## config.mk

```make
export PLATFORM = ihp-sg13g2
export DESIGN_NAME = time_keeper
export DESIGN_NICKNAME = d
export VERILOG_FILES = /design/src/rtl/time_keeper_pkg.sv /design/src/rtl/time_keeper_bcd_mod_counter.sv /design/src/rtl/time_keeper.sv
export SDC_FILE = /design/constraint.sdc
export NUM_CORES = 1
export LEC_CHECK = 0
export ABC_AREA = 1
export BUFFER_PORTS_ARGS = -buffer_cell sg13g2_buf_2
export CAP_MARGIN = 15
export CORE_UTILIZATION = 50
export DETAILED_ROUTE_END_ITERATION = 16
export PLACE_DENSITY = 0.72
export SETUP_SLACK_MARGIN = 0.05
export SYNTH_ARGS = -nofsm -noshare
export SYNTH_HDL_FRONTEND = slang
export SYNTH_HIERARCHICAL = 1
export SYNTH_SLANG_ARGS = --single-unit
```

## constraint.sdc

```tcl
create_clock -name clk -period 4.07 [get_ports clk]
set_input_delay 1.0175 -clock clk [delete_from_list [all_inputs] [get_ports clk]]
set_output_delay 1.0175 -clock clk [all_outputs]
set_load 0.02 [all_outputs]
```

## src/rtl/time_keeper_pkg.sv

```systemverilog
// Shared mode encodings and field limits for the time keeper.
package time_keeper_pkg;

  typedef enum logic [1:0] {
    MODE_RUN     = 2'd0,
    MODE_SET_HR  = 2'd1,
    MODE_SET_MIN = 2'd2
  } mode_e;

  localparam int MAX_SEC = 59;
  localparam int MAX_MIN = 59;

  // Split a decimal limit into its BCD tens and ones digits.
  function automatic int tens_of(int v);
    return v / 10;
  endfunction

  function automatic int ones_of(int v);
    return v % 10;
  endfunction

endpackage

```

## src/rtl/time_keeper_bcd_mod_counter.sv

```systemverilog
// Two-digit BCD modulo counter. It wraps from MAX_T:MAX_O to 00, and
// carry flags that wrap combinationally so the next field can chain on it.
module bcd_mod_counter #(
  parameter int TW    = 3,
  parameter int MAX_T = 5,
  parameter int MAX_O = 9
) (
  input  logic          clk,
  input  logic          rst,
  input  logic          clr,
  input  logic          inc,
  output logic [TW-1:0] tens,
  output logic [3:0]    ones,
  output logic          carry
);

  logic [TW-1:0] r_tens;
  logic [3:0]    r_ones;
  logic          w_at_max;

  assign w_at_max = (r_tens == TW'(MAX_T)) && (r_ones == 4'(MAX_O));
  assign carry    = inc & w_at_max;
  assign tens     = r_tens;
  assign ones     = r_ones;

  // Digit update: reset and clear win over increment; ones roll into tens at 9.
  always_ff @(posedge clk) begin
    if (rst || clr) begin
      r_tens <= '0;
      r_ones <= '0;
    end else if (inc) begin
      if (w_at_max) begin
        r_tens <= '0;
        r_ones <= '0;
      end else if (r_ones == 4'd9) begin
        r_tens <= r_tens + TW'(1);
        r_ones <= '0;
      end else begin
        r_ones <= r_ones + 4'd1;
      end
    end
  end

endmodule

```

## src/rtl/time_keeper.sv

```systemverilog
// Hours/minutes/seconds clock, advanced by the rising edges of clk1hz.
// Those edges are detected in the clk domain. A three-state mode FSM
// lets the user set the hours and the minutes.
module time_keeper
  import time_keeper_pkg::*;
#(
  parameter int MAX_HOUR = 23
) (
  input  logic       clk,
  input  logic       rst,
  input  logic       clk1hz,
  input  logic       mode_btn,
  input  logic       inc_btn,
  output logic [1:0] hr_t,
  output logic [3:0] hr_o,
  output logic [2:0] min_t,
  output logic [3:0] min_o,
  output logic [2:0] sec_t,
  output logic [3:0] sec_o,
  output logic [1:0] mode,
  output logic       day_tick
);

  logic  r_s1, r_s2;
  mode_e r_mode;
  logic  r_day_tick;

  logic w_tick;
  logic w_run, w_set_hr, w_set_min;
  logic w_sec_clr, w_sec_inc, w_min_inc, w_hr_inc;
  logic w_sec_carry, w_min_carry, w_hr_carry;

  // Synchroniser and edge detector. Reset loads 1s, so a clk1hz that is
  // already high when reset is released is not seen as an edge.
  always_ff @(posedge clk) begin
    if (rst) begin
      r_s1 <= 1'b1;
      r_s2 <= 1'b1;
    end else begin
      r_s1 <= clk1hz;
      r_s2 <= r_s1;
    end
  end

  assign w_tick    = r_s1 & ~r_s2;
  assign w_run     = (r_mode == MODE_RUN);
  assign w_set_hr  = (r_mode == MODE_SET_HR);
  assign w_set_min = (r_mode == MODE_SET_MIN);

  // mode_btn takes priority. In RUN it clears the seconds and drops any tick
  // in that cycle. In the set modes it drops a coincident inc_btn.
  assign w_sec_clr = w_run & mode_btn;
  assign w_sec_inc = w_run & w_tick & ~mode_btn;
  assign w_min_inc = (w_run & w_sec_carry) | (w_set_min & inc_btn & ~mode_btn);
  assign w_hr_inc  = (w_run & w_sec_carry & w_min_carry) |
                     (w_set_hr & inc_btn & ~mode_btn);

  bcd_mod_counter #(
    .TW   (3),
    .MAX_T(tens_of(MAX_SEC)),
    .MAX_O(ones_of(MAX_SEC))
  ) u_sec (
    .clk  (clk),
    .rst  (rst),
    .clr  (w_sec_clr),
    .inc  (w_sec_inc),
    .tens (sec_t),
    .ones (sec_o),
    .carry(w_sec_carry)
  );

  bcd_mod_counter #(
    .TW   (3),
    .MAX_T(tens_of(MAX_MIN)),
    .MAX_O(ones_of(MAX_MIN))
  ) u_min (
    .clk  (clk),
    .rst  (rst),
    .clr  (1'b0),
    .inc  (w_min_inc),
    .tens (min_t),
    .ones (min_o),
    .carry(w_min_carry)
  );

  bcd_mod_counter #(
    .TW   (2),
    .MAX_T(tens_of(MAX_HOUR)),
    .MAX_O(ones_of(MAX_HOUR))
  ) u_hr (
    .clk  (clk),
    .rst  (rst),
    .clr  (1'b0),
    .inc  (w_hr_inc),
    .tens (hr_t),
    .ones (hr_o),
    .carry(w_hr_carry)
  );

  // Mode FSM and the day_tick pulse. A full hour wrap in RUN happens only
  // through the carry chain, so that wrap sets day_tick in the same cycle
  // that the counters load 00:00:00.
  always_ff @(posedge clk) begin
    if (rst) begin
      r_mode     <= MODE_RUN;
      r_day_tick <= 1'b0;
    end else begin
      r_day_tick <= w_run & w_hr_carry;
      if (mode_btn) begin
        case (r_mode)
          MODE_RUN:    r_mode <= MODE_SET_HR;
          MODE_SET_HR: r_mode <= MODE_SET_MIN;
          default:     r_mode <= MODE_RUN;
        endcase
      end
    end
  end

  assign mode     = r_mode;
  assign day_tick = r_day_tick;

endmodule

```

==> qor.csv, run 1 <==
metric,value,unit
status,"complete, no violations",
synth-seq-cells,25,
rsz0062_at_grt,false,
synth_top_area_share,0.474,
dp_hpwl,3500,µm
max_cap_violations,0,
cp.arrival,3230,ps
drtIter0Drc,45,
tns,0,ps
wirelength,4240,µm
cts_tree,done,
ant_nets,0,
period_minus_slack,3150,ps
cts.sinks,25,
root_buffer,buf_4,
fillers,269,
ys.flop_type,dfrbpq_1,
fmax,318,MHz
die_h,107,µm
antenna_found_initial,0,
initial_core_util,0.531,
synth_area_leaders,"dfrbpq_1 47%, nand2_1 9.0%, nand2_2 5.9%",
yosys.area.top_type,dfrbpq_1,
drive_gt1_frac,0.256,
drv_fanout,0,
slowest_stage,nor4_1,
ys_seq_area_frac,0.474,
grt_pass1_vias,1276,
gp_congestion,0.470,
clk_latency,190,ps
ios,28,
clockBufferDepth,2,
synth_cell_type_count,24,
cts_made_buffers,5,
skew,4.44,ps
dr.pass1.iters,4,
slew_violations,0,
yosysWarnings,6,
vias_per_cell,5.27,
cts_setup_buffers,0,
cts_max_level,2,
wire_per_inst,17.5,µm
cpPeakStageDelay,180,ps
r2r_slack,1510,ps
fp-row-count,18,
yosysMostFrequentCell,nand2_1,
synthTopCellsByCount,"32 x nand2_1, 25 x dfrbpq_1, 24 x inv_1",
ir_drop,0.00212,V
tightest_slew,208,ps
path_buf_inv,2,
cp-start-kind,input pin,
netlist_area,2590,µm²
area_delta_synth_final,19.1,%
hp-class,flop to flop,
max_slew_margin,0.917,
power_density,148,nW/µm²
cp_common_cell,nand2_1,
core,4870,µm²
cp.required,4150,ps
setup_viol,0,
grt_pass1_wl,7150,µm
netlist_instances,185,
gr-total-overflow,0,
end_kind,flop,
place_inst,234,
multi_input_area,1150,µm²
post_cts_resized,0,
final_nets,246,
crit_family,simple AND/OR/NAND/NOR gates,
design_area,3080,µm²
gr-usage-all-layers,0.0556,
crit_path_max_fanout,5,
syn_avg_cell_area,14.0,µm²
stdcell_count,242,
seq_area,1220,µm²
port_buffers,27,
place_area,2990,µm²
grt_max_degree,8,
clk_pin_slew_worst_paths,50,ps
postCtsHoldBufs,0,
dieArea,11400,µm²
vias,1276,
worstPathCellList,buf_2 > inv_2 > nand2_2 > nor3_2 > nand2_2 > nor2b_2 > nand2_2 > nor4_1 > nand2_1 > o21ai_1 > nand2_2 > nor2b_2 > nand2_2 > nor4_1 > nand3_1 > nand2_1 > nand2_1 > nor2_1 > nand2_1 > nand2_1 > nand2_1 > nor2b_1,
fp.dieW,107,µm
critPathKind,input pin to flop,
leakage,123,nW
hold_viol_final,0,
diodes,0,
taps,0,
timing.final.crit_share,0.773,
drcViolationCount,0,
-- registers in the layout (all words and copies together) (netlist names) --
signal,cells
u_sec/ones,4
u_min/ones,4
u_min/tens,3
u_hr/ones,4
u_hr/tens,2
day_tick,1
mode,2
r_s2,1
r_s1,1
u_sec/tens,3
-- path summary, 6_finish.rpt --
kind / end / startpoint / cells after the start
setup reg to reg: u_hr/tens[1] / mode[0] / 21
hold reg to reg: r_s2 / r_s1 / 2
hold / removal: r_s2 / r_s1 / 2
setup / recovery: u_hr/tens[1] / mode_btn / 22
-- report_power, final --
part	switching [mW]	internal [mW]	total, mW
Clock	0.0535	0.0476	0.101
Sequential	0.00143	0.332	0.333
Combinational	0.0143	0.00607	0.0204
-- per-stage QoR --
| stage | hold WS (ps) | power, mW | setup slack (ps) | util |
|---|---|---|---|---|
| 6_report | 305 | 0.455 | 924 | 0.633 |
| 3_3_place_gp | 292 | 0.358 | 892 | 0.614 |
| 3_5_place_dp | 298 | 0.358 | 761 | 0.614 |
| 4_1_cts | 311 | 0.459 | 947 | 0.633 |
| 5_1_grt | 330 | 0.470 | 637 | 0.633 |
| 2_1_floorplan | 272 | 0.352 | 1220 | - |
-- tightest hold or removal path, stage by stage, from the launching register on --
cell	delay [ps]
dfrbpq_1	180
inv_1	50
nand2_1	40
-- metal layers --
layer	wire, µm	track usage	vias up
Metal5	20	0	-
Metal4	95	0	3
Metal3	1780	0.0863	27
Metal2	2350	0.143	558
Metal1	-	-	688
-- cell families after synthesis --
| logic type | after synthesis | share of synthesized area |
|---|---|---|
| XOR/XNOR | 3 | 0.0168 |
| flip-flops | 25 | 0.474 |
| AO/OA/AOI/OAI | 16 | 0.0596 |
| AND/OR/NAND/NOR | 107 | 0.367 |
| other | 5 | 0.0140 |
| buffers and inverters | 29 | 0.0688 |
-- area by class of cell --
class                   count  share of cell area
inverters                  29              0.0577
tie cells                  27              0.0636
repair buffers             27              0.0796
multi-input cells         126               0.372
clock buffers               5              0.0236
clock inverters             3             0.00530
flip-flops and latches     25               0.398
-- layout by cell type (no fill, tap or decap), types with 4 or more instances in the layout --
cell type and count:
tiehi 25, nor3_1 7, nor2_2 7, nand4_1 4, nand3_1 10, nor2b_1 4, nor2_1 19, dfrbpq_1 25
nor4_1 4, a21oi_1 8, o21ai_1 5, nand2_2 14, nand2_1 32, inv_1 27, buf_4 5, buf_2 27
Power figures use the tool's default switching activity.
==> run 2, diff against run 1 <==
clock period = 2.9 ns   (was 4.07 ns; I/O delays follow)
==> qor.csv, run 2 (synthesis gave the netlist of run 1 again) <==
metric,value,unit
status,"complete, no violations",
metal2_length,2280,µm
final_nets,252,
crit_cells,22,
layout.cells.most_common,nand2_1,
grt_max_degree,8,
crit_path_max_fanout,4,
drive_gt1_frac,0.254,
dp_hpwl,3380,µm
wire_per_inst,16.4,µm
cts_max_level,2,
grt_pass1_wl,6560,µm
worstPathCellList,buf_2 > inv_2 > nand2_2 > nor3_2 > nand2_2 > nor2b_2 > nand2_2 > nor4_2 > nand2_1 > o21ai_1 > nand2_2 > nor2b_2 > nand2_2 > nor4_1 > nand3_1 > nand2_1 > nand2_1 > nor2_1 > nand2_1 > nand3_1 > nand2_1 > nor2b_1,
die_h,107,µm
drv_fanout,0,
fmax,394,MHz
diodes,0,
dr_wl_metal3,1760,µm
worst_slack,362,ps
max_cap_violations,0,
drtIter0Drc,57,
initial_core_util,0.531,
fp-row-count,18,
pre_cts_slack,132,ps
path_buf_inv,2,
power_density,203,nW/µm²
cp-start-kind,input pin,
taps,0,
ios,28,
grt_pass1_vias,1221,
port_buffers,27,
dr.max_layer_used,Metal4,
crit_family,simple AND/OR/NAND/NOR gates,
rr_startpoint,mode[1],
vias_per_cell,4.94,
dr_wl_metal4,24,µm
crit_path_end,u_hr/tens[1],
setup_viol,0,
cp.required,2970,ps
gr-total-overflow,0,
root_buffer,buf_4,
r2r-end,u_hr/tens[1],
slew_violations,0,
cts_tree,done,
leakage,119,nW
utilization,0.644,
clk_latency,190,ps
clk_pin_slew_worst_paths,50,ps
clockBufferDepth,2,
period_minus_slack,2540,ps
ant_nets,0,
hp-class,flop to flop,
gp_congestion,0.470,
timing.final.crit_share,0.875,
cts_made_buffers,5,
reg2regPathDepth,21,
gr-usage-all-layers,0.0518,
slowest_stage,nor4_1,
dr.pass1.iters,4,
tns,0,ps
cpPeakStageDelay,140,ps
cts_setup_buffers,0,
skew,4.84,ps
critPathKind,input pin to flop,
antenna_found_initial,0,
min_from,r_s1,
hold_viol_final,0,
critPathLaunch,mode_btn,
wirelength,4060,µm
most-common-layout-cells,"32 x nand2_1, 27 x inv_1, 27 x buf_2, 25 x dfrbpq_1, 25 x tiehi",
power,0.637,mW
max_slew_margin,0.912,
fp.dieW,107,µm
cp.arrival,2610,ps
rsz0062_at_grt,false,
drcViolationCount,0,
area_delta_synth_final,21.2,%
dieArea,11400,µm²
core,4870,µm²
ir_drop,0.00145,V
vias,1226,
r2r_slack,630,ps
cts.sinks,25,
end_kind,flop,
tightest_slew,222,ps
[run 2: changes by cell type in the layout (fill, tap and decap cells not counted)]
| cell | change |
|---|---|
| buf_1 | +6 |
| nor4_1 | -1 |
| nor4_2 | +1 |
[run 2: worst min path at each step]
stage,endpoint,slack (ps),cells past startpoint
4_1_cts,r_s2,320,2
3_5_place_dp,r_s2,310,2
5_1_grt,r_s2,340,2
2_1_floorplan,r_s2,270,2
3_3_place_gp,r_s2,300,2
6_report,r_s2,310,2
[run 2: stage by stage]
step,hold WS [ps],instance area (µm²),cells
floorplan,272,2750,207
global placement,301,3030,240
detailed placement,307,3030,240
CTS,320,3120,248
global route,341,3130,248
finish,310,3130,248
[run 2: tightest hold or removal path: stages (launching register included)]
cell and delay [ps]:
dfrbpq_1 170, inv_1 60, nand2_1 50
[run 2: where the power goes]
part	switching, mW	internal [mW]
Combinational	0.0200	0.00864
Sequential	0.00205	0.466
Clock	0.0731	0.0668
[run 2: layout make-up]
class,count,area [µm²]
inverter,29,178
clock buffer,5,72.6
clock inverter,3,16.3
sequential,25,1220
timing repair buffer,33,288
fill,276,1730
multi-input combinational,126,1160
tie,27,196
[run 2: timing repair]
item | 4_1_cts | 5_1_grt
gates resized for setup | 0 | 1
setup endpoints to repair | 0 | 1
hold buffers | 0 | 0
[run 2: routing by layer]
layer / vias to the layer above / GRT usage
Metal4: 0 / 0
Metal3: 10 / 0.0821
Metal5: - / 0
Metal2: 519 / 0.131
Metal1: 697 / -
==> run 3, diff against run 2 <==
BUFFER_PORTS_ARGS = not set   (was -buffer_cell sg13g2_buf_2)
DONT_BUFFER_PORTS = 1   (was not set)
PLACE_DENSITY = 0.65   (was 0.72)
==> qor.csv, run 3 (synthesis gave the netlist of run 1 again) <==
metric,value,unit
status,"complete, no violations",
path_buf_inv,2,
end_kind,flop,
drcViolationCount,0,
wire_per_inst,18.5,µm
cp.required,2970,ps
cts.sinks,25,
max_slew_margin,0.918,
dp_hpwl,3360,µm
hp-class,flop to flop,
cts_tree,done,
cpPeakStageDelay,130,ps
power_density,219,nW/µm²
fp.dieW,107,µm
tns,0,ps
critPathKind,input pin to flop,
gr-usage-all-layers,0.0527,
drive_gt1_frac,0.164,
diodes,0,
metal2_length,2270,µm
worst_slack,422,ps
cp-start-kind,input pin,
skew,2.50,ps
fp-row-count,18,
cts_made_buffers,5,
grt_pass1_wl,6690,µm
dr_wl_metal3,1640,µm
area_delta_synth_final,11.2,%
gr-total-overflow,0,
rsz0062_at_grt,false,
ios,28,
clk_latency,190,ps
cts_max_level,2,
port_buffers,0,
initial_core_util,0.531,
dr_wl_metal4,141,µm
worstPathCellList,inv_2 > nand2_2 > nor3_2 > nand2_2 > nor2b_2 > nand2_2 > nor4_2 > nand2_1 > o21ai_1 > nand2_2 > nor2b_2 > nand2_2 > nor4_1 > nand3_1 > nand2_1 > nand2_1 > nor2_1 > nand2_1 > inv_1 > o21ai_1 > a21oi_1,
most-common-layout-cells,"32 x nand2_1, 27 x inv_1, 25 x dfrbpq_1, 25 x tiehi, 19 x nor2_1",
seq_area,1220,µm²
taps,0,
setup_viol,0,
pre_cts_slack,126,ps
leakage,130,nW
crit_path_max_fanout,4,
drtIter0Drc,52,
clk_pin_slew_worst_paths,50,ps
dieArea,11400,µm²
vias,1142,
crit_family,simple AND/OR/NAND/NOR gates,
fillers,287,
fmax,404,MHz
hold_viol_final,0,
final_nets,223,
gp_congestion,0.463,
slowest_stage,nor4_2,
hold_depth,2,
root_buffer,buf_4,
die_h,107,µm
max_cap_violations,0,
wirelength,4050,µm
power,0.631,mW
cp_common_cell,nand2_2,
timing.final.crit_share,0.854,
grt_max_degree,8,
period_minus_slack,2480,ps
crit_cells,21,
clockBufferDepth,2,
core,4870,µm²
cp.arrival,2550,ps
ant_nets,0,
drv_fanout,0,
layout.cells.most_common,nand2_1,
tightest_slew,206,ps
grt_pass1_vias,1144,
ir_drop,0.00323,V
vias_per_cell,5.21,
slew_violations,0,
dr.pass1.iters,4,
multi_input_area,1160,µm²
antenna_found_initial,0,
reg2regPathDepth,21,
-- run 3: cell count changes in the layout (fill, tap and decap cells not counted) --
cell	delta
buf_2	-27
buf_1	-2
-- run 3: metrics by stage --
step                instances  utilization  cell area, µm²  hold slack [ps]
detailed placement        211        0.570            2770              302
global placement          211        0.570            2770              299
finish                    219        0.591            2870              309
floorplan                 207            -            2750              272
CTS                       219        0.588            2860              317
global route              219        0.591            2870              340
-- run 3: tightest hold or removal path: stages, from the launching register on --
cell      delay (ps)
dfrbpq_1         180
inv_1             50
nand2_1           50
-- run 3: final cells by class --
| type | instances | share of cell area |
|---|---|---|
| repair buffers | 4 | 0.0101 |
| clock buffers | 5 | 0.0253 |
| flip-flops and latches | 25 | 0.426 |
| inverters | 29 | 0.0619 |
| clock inverters | 3 | 0.00568 |
| tie cells | 27 | 0.0682 |
| multi-input cells | 126 | 0.403 |
-- run 3: metal layers --
| metal | GRT usage | part of all wire |
|---|---|---|
| Metal2 | 0.143 | 0.56 |
| Metal3 | 0.0766 | 0.40 |
| Metal4 | 0 | 0.035 |
| Metal5 | 0 | 0 |
-- run 3: worst paths after layout --
path / startpoint / end / slack, ps
max: mode_btn / u_hr/tens[0] / 420
min: r_s1 / r_s2 / 310
max reg2reg: mode[1] / u_hr/tens[0] / 530
min reg2reg: r_s1 / r_s2 / 310
-- run 3: repair_timing --
item                                    CTS  global route
resized for setup                         0             1
setup buffers                             0             0
hold buffers                              0             0
endpoints found under the hold margin     0             0
endpoints found under the setup margin    0             3
-- run 3: where the power goes --
part,switching (mW),internal (mW)
clock,0.0712,0.0668
sequential,0.00355,0.466
combinational,0.0166,0.00629
